<file path="config.mk">
export PLATFORM = asap7
export DESIGN_NAME = fetch_stage
export DESIGN_NICKNAME = d
export VERILOG_FILES = /design/src/rtl/riscv_pkg.sv /design/src/rtl/fetch_buffer.sv /design/src/rtl/fetch_stage.sv
export SDC_FILE = /design/constraint.sdc
export NUM_CORES = 1
export LEC_CHECK = 0
export ABC_AREA = 1
export BUFFER_PORTS_ARGS = -buffer_cell BUFx2_ASAP7_75t_R
export CAP_MARGIN = 30
export CORE_MARGIN = 0.75
export CORE_UTILIZATION = 55
export CORNER = TC
export DETAILED_ROUTE_END_ITERATION = 10
export GPL_ROUTABILITY_DRIVEN = 0
export GPL_TIMING_DRIVEN = 0
export PLACE_DENSITY = 0.91
export SLEW_MARGIN = 20
export SYNTH_ARGS = -nofsm -noshare
export SYNTH_HDL_FRONTEND = slang
export SYNTH_HIERARCHICAL = 1
export SYNTH_MINIMUM_KEEP_SIZE = 0
export SYNTH_SLANG_ARGS = --single-unit
</file>
<file path="constraint.sdc">
# times in ps, capacitances in fF
create_clock -name clk -period 430 [get_ports clk]
set_input_delay 86 -clock clk [delete_from_list [all_inputs] [get_ports clk]]
set_output_delay 86 -clock clk [all_outputs]
set_load 2 [all_outputs]
</file>
<file path="src/rtl/riscv_pkg.sv">
// Shared fetch-side definitions: machine word width and the buffer entry layout.
package riscv_pkg;

    localparam int XLEN = 32;

    // One slot of the fetch buffer: where the word came from and the word itself.
    typedef struct packed {
        logic [XLEN-1:0] pc;
        logic [XLEN-1:0] pc_plus_4;
        logic [XLEN-1:0] instr;
        logic            filled;
    } fetch_entry_t;

endpackage

</file>
<file path="src/rtl/fetch_buffer.sv">
// In-order fetch buffer. Entries are allocated when a request is accepted,
// filled when its response returns, and popped by decode, all in order.
// Handshake: i_alloc, i_fill and i_pop are single-cycle strobes that the
// parent only raises when legal (space free, an unfilled entry exists,
// head entry filled respectively); i_flush wipes everything and wins.
module fetch_buffer
    import riscv_pkg::*;
#(
    parameter  int DEPTH = 2,
    localparam int PTR_W = $clog2(DEPTH),
    localparam int CNT_W = PTR_W + 1
) (
    input  logic              clk,
    input  logic              rst_n,
    input  logic              i_flush,
    input  logic              i_alloc,
    input  logic [XLEN-1:0]   i_alloc_pc,
    input  logic [XLEN-1:0]   i_alloc_pc4,
    input  logic              i_fill,
    input  logic [XLEN-1:0]   i_fill_instr,
    input  logic              i_pop,
    output fetch_entry_t      o_head,
    output logic              o_head_valid,
    output logic [CNT_W-1:0]  o_occ,
    output logic [CNT_W-1:0]  o_unfilled
);

    fetch_entry_t      r_mem [DEPTH];
    logic [PTR_W-1:0]  r_alloc_ptr;
    logic [PTR_W-1:0]  r_fill_ptr;
    logic [PTR_W-1:0]  r_head_ptr;
    logic [CNT_W-1:0]  r_occ;
    logic [CNT_W-1:0]  r_unfilled;

    // Allocate, fill and pop touch distinct slots, so all three may act in one cycle.
    always_ff @(posedge clk or negedge rst_n) begin
        if (!rst_n) begin
            for (int i = 0; i < DEPTH; i++) r_mem[i] <= '0;
            r_alloc_ptr <= '0;
            r_fill_ptr  <= '0;
            r_head_ptr  <= '0;
            r_occ       <= '0;
            r_unfilled  <= '0;
        end else if (i_flush) begin
            for (int i = 0; i < DEPTH; i++) r_mem[i] <= '0;
            r_alloc_ptr <= '0;
            r_fill_ptr  <= '0;
            r_head_ptr  <= '0;
            r_occ       <= '0;
            r_unfilled  <= '0;
        end else begin
            if (i_alloc) begin
                r_mem[r_alloc_ptr] <= '{pc: i_alloc_pc, pc_plus_4: i_alloc_pc4,
                                        instr: '0, filled: 1'b0};
                r_alloc_ptr <= r_alloc_ptr + PTR_W'(1);
            end
            if (i_fill) begin
                r_mem[r_fill_ptr].instr  <= i_fill_instr;
                r_mem[r_fill_ptr].filled <= 1'b1;
                r_fill_ptr <= r_fill_ptr + PTR_W'(1);
            end
            if (i_pop) begin
                r_mem[r_head_ptr].filled <= 1'b0;
                r_head_ptr <= r_head_ptr + PTR_W'(1);
            end
            r_occ      <= r_occ + CNT_W'(i_alloc) - CNT_W'(i_pop);
            r_unfilled <= r_unfilled + CNT_W'(i_alloc) - CNT_W'(i_fill);
        end
    end

    // Head slot is presented combinationally; it is only valid once filled.
    always_comb begin
        o_head       = r_mem[r_head_ptr];
        o_head_valid = r_mem[r_head_ptr].filled & (r_occ != '0);
        o_occ        = r_occ;
        o_unfilled   = r_unfilled;
    end

endmodule

</file>
<file path="src/rtl/fetch_stage.sv">
// Instruction fetch stage. Issues in-order fetches at pc, pairs each returned
// word with its pc in a small buffer and hands it to decode.
// Handshakes (valid/ready): a transfer happens in a cycle where both valid and
// ready are high; valid never depends on ready in the same direction, and
// imem responses carry no ready (the buffer always has room for them).
// pc_stall is low exactly in cycles where a fetch is accepted.
// A flush drops everything buffered and counts the wrong-path responses still
// in flight so they can be discarded as they return.
module fetch_stage #(
    parameter int XLEN  = 32,
    parameter int DEPTH = 2
) (
    input  logic            clk,
    input  logic            reset,
    input  logic [XLEN-1:0] pc,
    input  logic [XLEN-1:0] pc_plus_4,
    input  logic            flush,
    output logic            pc_stall,
    output logic            imem_req_valid,
    input  logic            imem_req_ready,
    output logic [XLEN-1:0] imem_req_addr,
    input  logic            imem_rsp_valid,
    input  logic [XLEN-1:0] imem_rsp_data,
    output logic            if_id_valid,
    input  logic            if_id_ready,
    output logic [XLEN-1:0] if_id_instr,
    output logic [XLEN-1:0] if_id_pc,
    output logic [XLEN-1:0] if_id_pc_plus_4
);

    import riscv_pkg::*;

    localparam int CNT_W  = $clog2(DEPTH) + 1;
    // Wrong-path drops can stack across back-to-back flushes; leave headroom.
    localparam int DROP_W = CNT_W + 4;

    fetch_entry_t       w_head;
    logic               w_head_valid;
    logic [CNT_W-1:0]   w_occ;
    logic [CNT_W-1:0]   w_unfilled;
    logic               w_not_full;
    logic               w_accept;
    logic               w_drop_active;
    logic               w_rsp_owned;
    logic               w_fill;
    logic               w_pop;

    logic               r_run;
    logic [DROP_W-1:0]  r_drop_cnt;

    // Request, fill and pop qualification; flush suppresses all of them.
    always_comb begin
        w_not_full     = (w_occ != CNT_W'(DEPTH));
        imem_req_valid = r_run & ~flush & w_not_full;
        imem_req_addr  = pc;
        w_accept       = imem_req_valid & imem_req_ready;
        pc_stall       = ~w_accept;
        w_drop_active  = (r_drop_cnt != '0);
        // A response not being dropped belongs to the oldest unfilled entry.
        w_rsp_owned    = imem_rsp_valid & ~w_drop_active & (w_unfilled != '0);
        w_fill         = w_rsp_owned & ~flush;
        w_pop          = w_head_valid & if_id_ready & ~flush;
        if_id_valid     = w_head_valid;
        if_id_instr     = w_head.instr;
        if_id_pc        = w_head.pc;
        if_id_pc_plus_4 = w_head.pc_plus_4;
    end

    // Run flag: hold off fetching for the first edge after reset release.
    always_ff @(posedge clk or negedge reset) begin
        if (!reset) r_run <= 1'b0;
        else        r_run <= 1'b1;
    end

    // Drop counter: on flush, everything still in flight becomes wrong-path.
    always_ff @(posedge clk or negedge reset) begin
        if (!reset) begin
            r_drop_cnt <= '0;
        end else if (flush) begin
            r_drop_cnt <= DROP_W'(w_unfilled) - DROP_W'(w_rsp_owned)
                        + (w_drop_active ? r_drop_cnt - DROP_W'(imem_rsp_valid) : '0);
        end else if (imem_rsp_valid && w_drop_active) begin
            r_drop_cnt <= r_drop_cnt - DROP_W'(1);
        end
    end

    fetch_buffer #(.DEPTH(DEPTH)) u_buf (
        .clk          (clk),
        .rst_n        (reset),
        .i_flush      (flush),
        .i_alloc      (w_accept),
        .i_alloc_pc   (pc),
        .i_alloc_pc4  (pc_plus_4),
        .i_fill       (w_fill),
        .i_fill_instr (imem_rsp_data),
        .i_pop        (w_pop),
        .o_head       (w_head),
        .o_head_valid (w_head_valid),
        .o_occ        (w_occ),
        .o_unfilled   (w_unfilled)
    );

    // A response with nothing outstanding is a memory protocol violation.
    a_rsp_has_owner: assert property (@(posedge clk) disable iff (!reset)
        imem_rsp_valid |-> (w_drop_active || (w_unfilled != '0)));

endmodule

</file>
==> results of run 1 <==
## state kept, by name, summed over array words and instances (netlist names)
signal,cells
u_buf/r_fill_ptr,1
u_buf/o_occ,2
u_buf/r_alloc_ptr,1
r_drop_cnt,6
u_buf/r_head_ptr,1
u_buf/r_mem,194
r_run,1
u_buf/o_unfilled,2
## layout make-up
class | instances | area [um2] | share of cell area [%]
buffer | 125 | 10.8 | 5.17
timing repair buffer | 242 | 18.6 | 8.86
clock inverter | 1 | 0.0729 | 0.0347
tap | 130 | 3.79 | 1.81
inverter | 227 | 10.1 | 4.80
clock buffer | 45 | 7.12 | 3.39
sequential | 208 | 78.8 | 37.6
multi-input combinational | 689 | 71.3 | 34.0
tie | 209 | 9.14 | 4.36
## worst max-delay path: cells and delay by family (launching register included)
family,cells,cell delay [ps]
compound gates,1,31
simple gates,1,38
flops,1,79
buf+inv,4,79
## worst paths after layout
check | from | to | slack, ps | cells past startpoint
setup / recovery | u_buf/o_occ[0] | pc_stall | 15 | 6
hold / removal | reset | u_buf/r_mem[144] | 3 | 2
setup reg to reg | r_drop_cnt[0] | r_drop_cnt[4] | 19 | 15
hold reg to reg | u_buf/r_mem[138] | u_buf/r_mem[138] | 68 | 2
max in group asynchronous | reset | u_buf/r_mem[27] | 302 | 3
min in group clk | imem_rsp_data[8] | u_buf/r_mem[9] | 14 | 3
## cells in the final DEF (no fill, tap or decap), types with 44 or more instances in the layout
| cell type | instances |
|---|---|
| BUFx2 | 338 |
| INVx1 | 222 |
| TIEHIx1 | 209 |
| DFFASRHQNx1 | 208 |
| NOR2x1 | 113 |
| AO21x1 | 102 |
| AND2x2 | 76 |
| AOI21x1 | 75 |
| OR3x1 | 66 |
| AO32x1 | 65 |
| AO22x1 | 64 |
| NAND2x1 | 44 |
## kinds of logic (layout without fill, tap and decap cells)
kind of cell,count (synthesis),count (layout)
other,2,209
AND/OR/NAND/NOR,350,350
adder cells (fa/ha/maj),1,1
XOR/XNOR,9,9
flip-flops,208,208
AO/OA/AOI/OAI,329,329
buffers and inverters,352,640
## metrics by stage
| stage | total power [W] | setup WS (ps) |
|---|---|---|
| global route | 0.00118 | 0.208 |
| global placement | 0.000613 | -32.1 |
| finish | 0.00115 | 14.9 |
| CTS | 0.00114 | 1.71 |
| floorplan | 0.000553 | 17.0 |
| detailed placement | 0.000620 | -18.3 |
## where the power goes
group | internal [W] | leakage, nW | total (W) | switching, W
sequential | 0.000348 | 29.7 | 0.000358 | 0.00000978
combinational | 0.000109 | 124 | 0.000269 | 0.000160
clock | 0.000314 | 9.68 | 0.000524 | 0.000211
## what timing repair did
action | 4_1_cts | 5_1_grt
endpoints found under the setup margin | 3 | 3
hold endpoints to repair | 14 | 0
hold buffers | 1 | 0
pin swaps | 0 | 1
setup buffers | 4 | 4
## metal layers
layer / share of wire [%] / routed length, um
M5: 4.6 / 192
M2: 29 / 1230
M4: 16 / 672
M6: 0.048 / 2
M7: 0 / 0
M3: 50 / 2080
==> reports/metrics.yaml, run 1 <==
port_buffers: 231
whs_ps: 3.42
synth_top_area_share_pct: 46.1
skew_ps: 9.78
critPathRequiredTime_ps: 344
cp-end-kind: "primary output"
maxCapViolCount: 0
htree_levels: 1
timing.setup.tns_ps: 0
clock_path_buffers: 3
grt_max_degree: 83
hold_path_class: "input pin to asynchronous set/reset pin"
crit_path_top_delay_cell: "DFFASRHQNx1"
leakage_nw: 163
cts_made_buffers: 26
yosys-top-cells-count: "INVx1, DFFASRHQNx1, NOR2x1"
coreArea_um2: 309
critPathMaxStageDelay_ps: 79
synth-compound-area-share_pct: 21.2
diodes: 0
yosys_warnings: 33
grt_util_all_layers_pct: 13.7
power.density_nw_per_um2: 5490
viasPerCell: 7.17
clk_latency_ps: 100
firstDrtPassIters: 4
postCtsResizedCells: 0
synth_top_cell_by_area: "DFFASRHQNx1"
final_area_um2: 210
grt_setup_unrepaired: "false"
die_h_um: 19.1
post_drt_wl_per_cell_um: 2.23
drive_gt1_share_pct: 31.5
yosysMostFrequentCell: "INVx1"
outcome: "finished, final reports clean"
async_reset_ff_share_pct: 100
postSynthCellCount: 1251
tritoncts: "built"
ios: 233
ir_drop_mv: 1.90
drt-total-wl_um: 4180
die-area_um2: 366
fin_crit_sh_pct: 96.5
grt_overflow_total: 0
max_freq_mhz: 2410
drcViolationCount: 0
grt_pass1_vias: 12500
drtIter0Drc: 357
slew_viol_final: 0
gr-usage-m2_pct: 31.2
crit_chain: "INVx1 > OA211x2 > BUFx2 > AND2x2 > INVx1 > BUFx2"
ant_nets: 0
postPlaceCellArea_um2: 202
layout.nets: 1831
syn_area_um2: 171
synth_xor_area_share_pct: 0.860
dp.cells: 1821
m3_usage_pct: 28.5
final_util_pct: 67.9
max_slew_margin_pct: 41.3
clk_pin_slew_ps: 16
grt_pass1_wl_um: 6400
setup_viol_count_final: 0
syn-mean-instance-area_um2: 0.137
ys_ff_latch: 208
crit_type: "register to primary output"
synth_comb_area_leader: "compound AO/OA/AOI/OAI gates"
clockRootBuffer: "BUFx4"
dp_hpwl_um: 3060
final.fill_count: 1489
synth-main-ff-cell: "DFFASRHQNx1"
worstSetupStartpointType: "register"
cts.sinks: 208
fin_crit_ps: 415
synth_seq_area_share_pct: 46.1
use_m4_pct: 3.73
area_growth_pct: 22.6
crit_arrival_ps: 329
tightest_slew_ps: 188
worstPathMaxFanout: 8
die_x_um: 19.1
start_util_pct: 55.4
fin_cells: 1876
synth-simple-area-share_pct: 19.5
vias: 13400
num_rows: 65
yosys.area_share.adder_pct: 0.119
busiest_layer: "M2"
synth.distinct_cells: 37
synth.area.top_cells: "DFFASRHQNx1, NOR2x1, INVx1"
hold_violations: 0
Note: power is estimated with default switching activity, not from simulation.
==> run 2: changes to the inputs <==
--- a/config.mk
+++ b/config.mk
@@ -8,14 +8,15 @@
 export ABC_AREA = 1
 export BUFFER_PORTS_ARGS = -buffer_cell BUFx2_ASAP7_75t_R
 export CAP_MARGIN = 30
+export CELL_PAD_IN_SITES_DETAIL_PLACEMENT = 0
+export CELL_PAD_IN_SITES_GLOBAL_PLACEMENT = 1
 export CORE_MARGIN = 0.75
-export CORE_UTILIZATION = 55
+export CORE_UTILIZATION = 45
 export CORNER = TC
 export DETAILED_ROUTE_END_ITERATION = 10
 export GPL_ROUTABILITY_DRIVEN = 0
 export GPL_TIMING_DRIVEN = 0
-export PLACE_DENSITY = 0.91
-export SLEW_MARGIN = 20
+export PLACE_DENSITY = 0.93
 export SYNTH_ARGS = -nofsm -noshare
 export SYNTH_HDL_FRONTEND = slang
 export SYNTH_HIERARCHICAL = 1
==> constraint.sdc (replaced) <==
# times in ps, capacitances in fF
create_clock -name clk -period 430 [get_ports clk]
set_input_delay 43 -clock clk [delete_from_list [all_inputs] [get_ports clk]]
set_output_delay 43 -clock clk [all_outputs]
set_load 2 [all_outputs]
==> run 2 against run 1 <==
Net effect: sequential share of layout area is 2.6 points lower; wire length is 7.5% higher; design area is 7.5% higher.
==> reports/metrics.yaml, run 2 (synthesized netlist as in run 1, its figures left out) <==
viasPerCell: 6.79  # -5.2%
start_util_pct: 45.2  # -10 points
whs_ps: 3.32  # -0.0971 ps
slew_viol_final: 0  # unchanged
ir_drop_mv: 2.30  # +21%
num_rows: 72  # +11%
sw_frac_of_total_pct: 32.6  # -0.47 points
crit_arrival_ps: 483  # +154 ps
grt_max_degree: 65  # -22%
ios: 233  # unchanged
tightest_slew_ps: 132  # -55.9 ps
clockPowerShare_pct: 44.8  # -0.7 points
cts.sinks: 208  # unchanged
drtIter0Drc: 272  # -24%
setup_viol_count_final: 0  # unchanged
grt_pass1_wl_um: 6780  # +5.8%
clockRootBuffer: "BUFx4"
coreArea_um2: 379  # +23%
diodes: 0  # unchanged
hold_path_class: "input pin to asynchronous set/reset pin"
max_slew_margin_pct: 58.8  # +17 points
largest_register_ffs: 194  # unchanged
layout.nets: 2032  # +11%
drt-total-wl_um: 4500  # +7.5%
dp.cells: 1836  # +0.82%
tritoncts: "built"
leakage_nw: 178  # +9.3%
r2r_cells: 15  # unchanged
worstPathMaxFanout: 7  # -1
vias: 14200  # +5.6%
reg_top3: "u_buf/r_mem (194), r_drop_cnt (6)"
maxCapViolCount: 0  # unchanged
fin_crit_sh_pct: 94.7  # -1.8 points
grt_pass1_vias: 13100  # +4.5%
hold_violations: 0  # unchanged
area_growth_pct: 31.7
grt_overflow_total: 0  # unchanged
outcome: "finished, final reports clean"
post_drt_wl_per_cell_um: 2.15  # -3.5%
final_util_pct: 59.5  # -8.4 points
die-area_um2: 441  # +20%
port_buffers: 231  # unchanged
die_x_um: 21.0  # +9.7%
critPathRequiredTime_ps: 506  # +162 ps
cell_internal_pwr_w: 0.000805  # +4.5%
grt_setup_unrepaired: "false"
max_freq_mhz: 2460  # +1.9%
final.fill_count: 1960  # +32%
ant_nets: 0  # unchanged
htree_levels: 1  # unchanged
fin_cells: 2091  # +11%
firstDrtPassIters: 4  # unchanged
layout_setup_ws_ps: 22.7  # +7.79 ps
skew_ps: 11.0  # +1.22 ps
worstSetupStartpointType: "register"
top_register: "u_buf/r_mem"
clk_pin_slew_ps: 17  # about the same
drcViolationCount: 0  # unchanged
drive_gt1_share_pct: 38.6  # +7.1 points
r2r-end: "r_drop_cnt[4]"
timing.rr.start: "r_drop_cnt[3]"
fin_crit_ps: 407  # -7.79 ps
dp_hpwl_um: 3160  # +3.3%
preCtsSetupSlack_ps: -11.1  # +7.22 ps
cts_made_buffers: 26  # unchanged
grt_util_all_layers_pct: 12.1  # -1.6 points
final_cell_mix: "BUFx2, INVx1, TIEHIx1"
clock_path_buffers: 3  # unchanged
die_h_um: 21.0  # +9.7%
cp-end-kind: "register"
power.density_nw_per_um2: 5300  # -3.5%
crit_type: "register to register"
layout_commonest_cell: "BUFx2"
clk_latency_ps: 101  # about the same
comb_power_share_pct: 25.2  # +1.8 points
reg2reg_slack_ps: 23  # +4 ps
power_switching_w: 0.000389  # +2.3%
pwr-share-seq_pct: 29.9  # -1.2 points
==> run 2: how the worst max path moves through the flow <==
| stage | start | endpoint | slack, ps | cells after the start |
|---|---|---|---|---|
| 6_report | r_drop_cnt[3] | r_drop_cnt[4] | 23 | 15 |
| 5_1_grt | r_drop_cnt[3] | r_drop_cnt[4] | 7 | 15 |
| 4_1_cts | r_drop_cnt[1] | r_drop_cnt[4] | 1 | 15 |
| 3_5_place_dp | r_drop_cnt[0] | r_drop_cnt[4] | -11 | 15 |
| 3_3_place_gp | reset | u_buf/r_mem[123] | -5 | 1 |
| 2_1_floorplan | r_drop_cnt[0] | r_drop_cnt[4] | 17 | 15 |
==> run 2: per-layer routing <==
layer	routed length [um]	part of all wire [%]	track usage, %	up-vias
M7	0	0	0	-
M6	0	0	0	0
M5	154	3.4	2.35	0
M4	601	13	2.64	211
M3	2230	49	25.2	1220
M2	1520	34	28.9	7613
M1	-	-	-	5159
==> run 2: repair_timing <==
| action | 4_1_cts | 5_1_grt |
|---|---|---|
| pin swaps | 0 | 2 |
| resized for setup | 0 | 0 |
| setup endpoints to repair | 2 | 3 |
| hold endpoints to repair | 346 | 10 |
| setup buffers | 3 | 6 |
| hold buffers | 194 | 6 |
==> run 2: layout make-up <==
cell class	count	area (um2)	area share [%]
tap	144	4.20	1.86
clock buffer	45	7.28	3.23
buffer	125	10.8	4.81
tie	209	9.14	4.05
sequential	208	78.8	35.0
clock inverter	1	0.0729	0.0323
multi-input combinational	689	71.3	31.6
timing repair buffer	443	33.7	14.9
inverter	227	10.1	4.47
==> run 2: power groups by stage <==
stage | clock network [W] | registers, W | logic, W
after floorplan | 0 | 0.000371 | 0.000181
after global placement | 0 | 0.000373 | 0.000242
after detailed placement | 0 | 0.000373 | 0.000249
after CTS | 0.000536 | 0.000360 | 0.000290
after global routing | 0.000556 | 0.000358 | 0.000316
final | 0.000535 | 0.000358 | 0.000301
==> run 2: critical path: stages (launching register included) <==
cell and delay (ps):
DFFASRHQNx1 72, NAND2x2 32, NOR2x2 23, NAND2x2 26
AND2x4 26, XOR2x1 26, INVx1 16, OR2x2 26
INVx2 9, FAx1 16, INVx1 20, NAND3x1 23
BUFx3 26, OAI21x1 13, AOI21x1 14, OAI22x1 14
==> run 2: per-stage QoR <==
stage | area, um2 | setup TNS [ps] | power (W)
3_3_place_gp | 201 | -105 | 0.000615
3_5_place_dp | 203 | -19.2 | 0.000621
2_1_floorplan | 180 | 0 | 0.000553
6_report | 225 | 0 | 0.00119
4_1_cts | 224 | 0 | 0.00119
5_1_grt | 225 | 0 | 0.00123
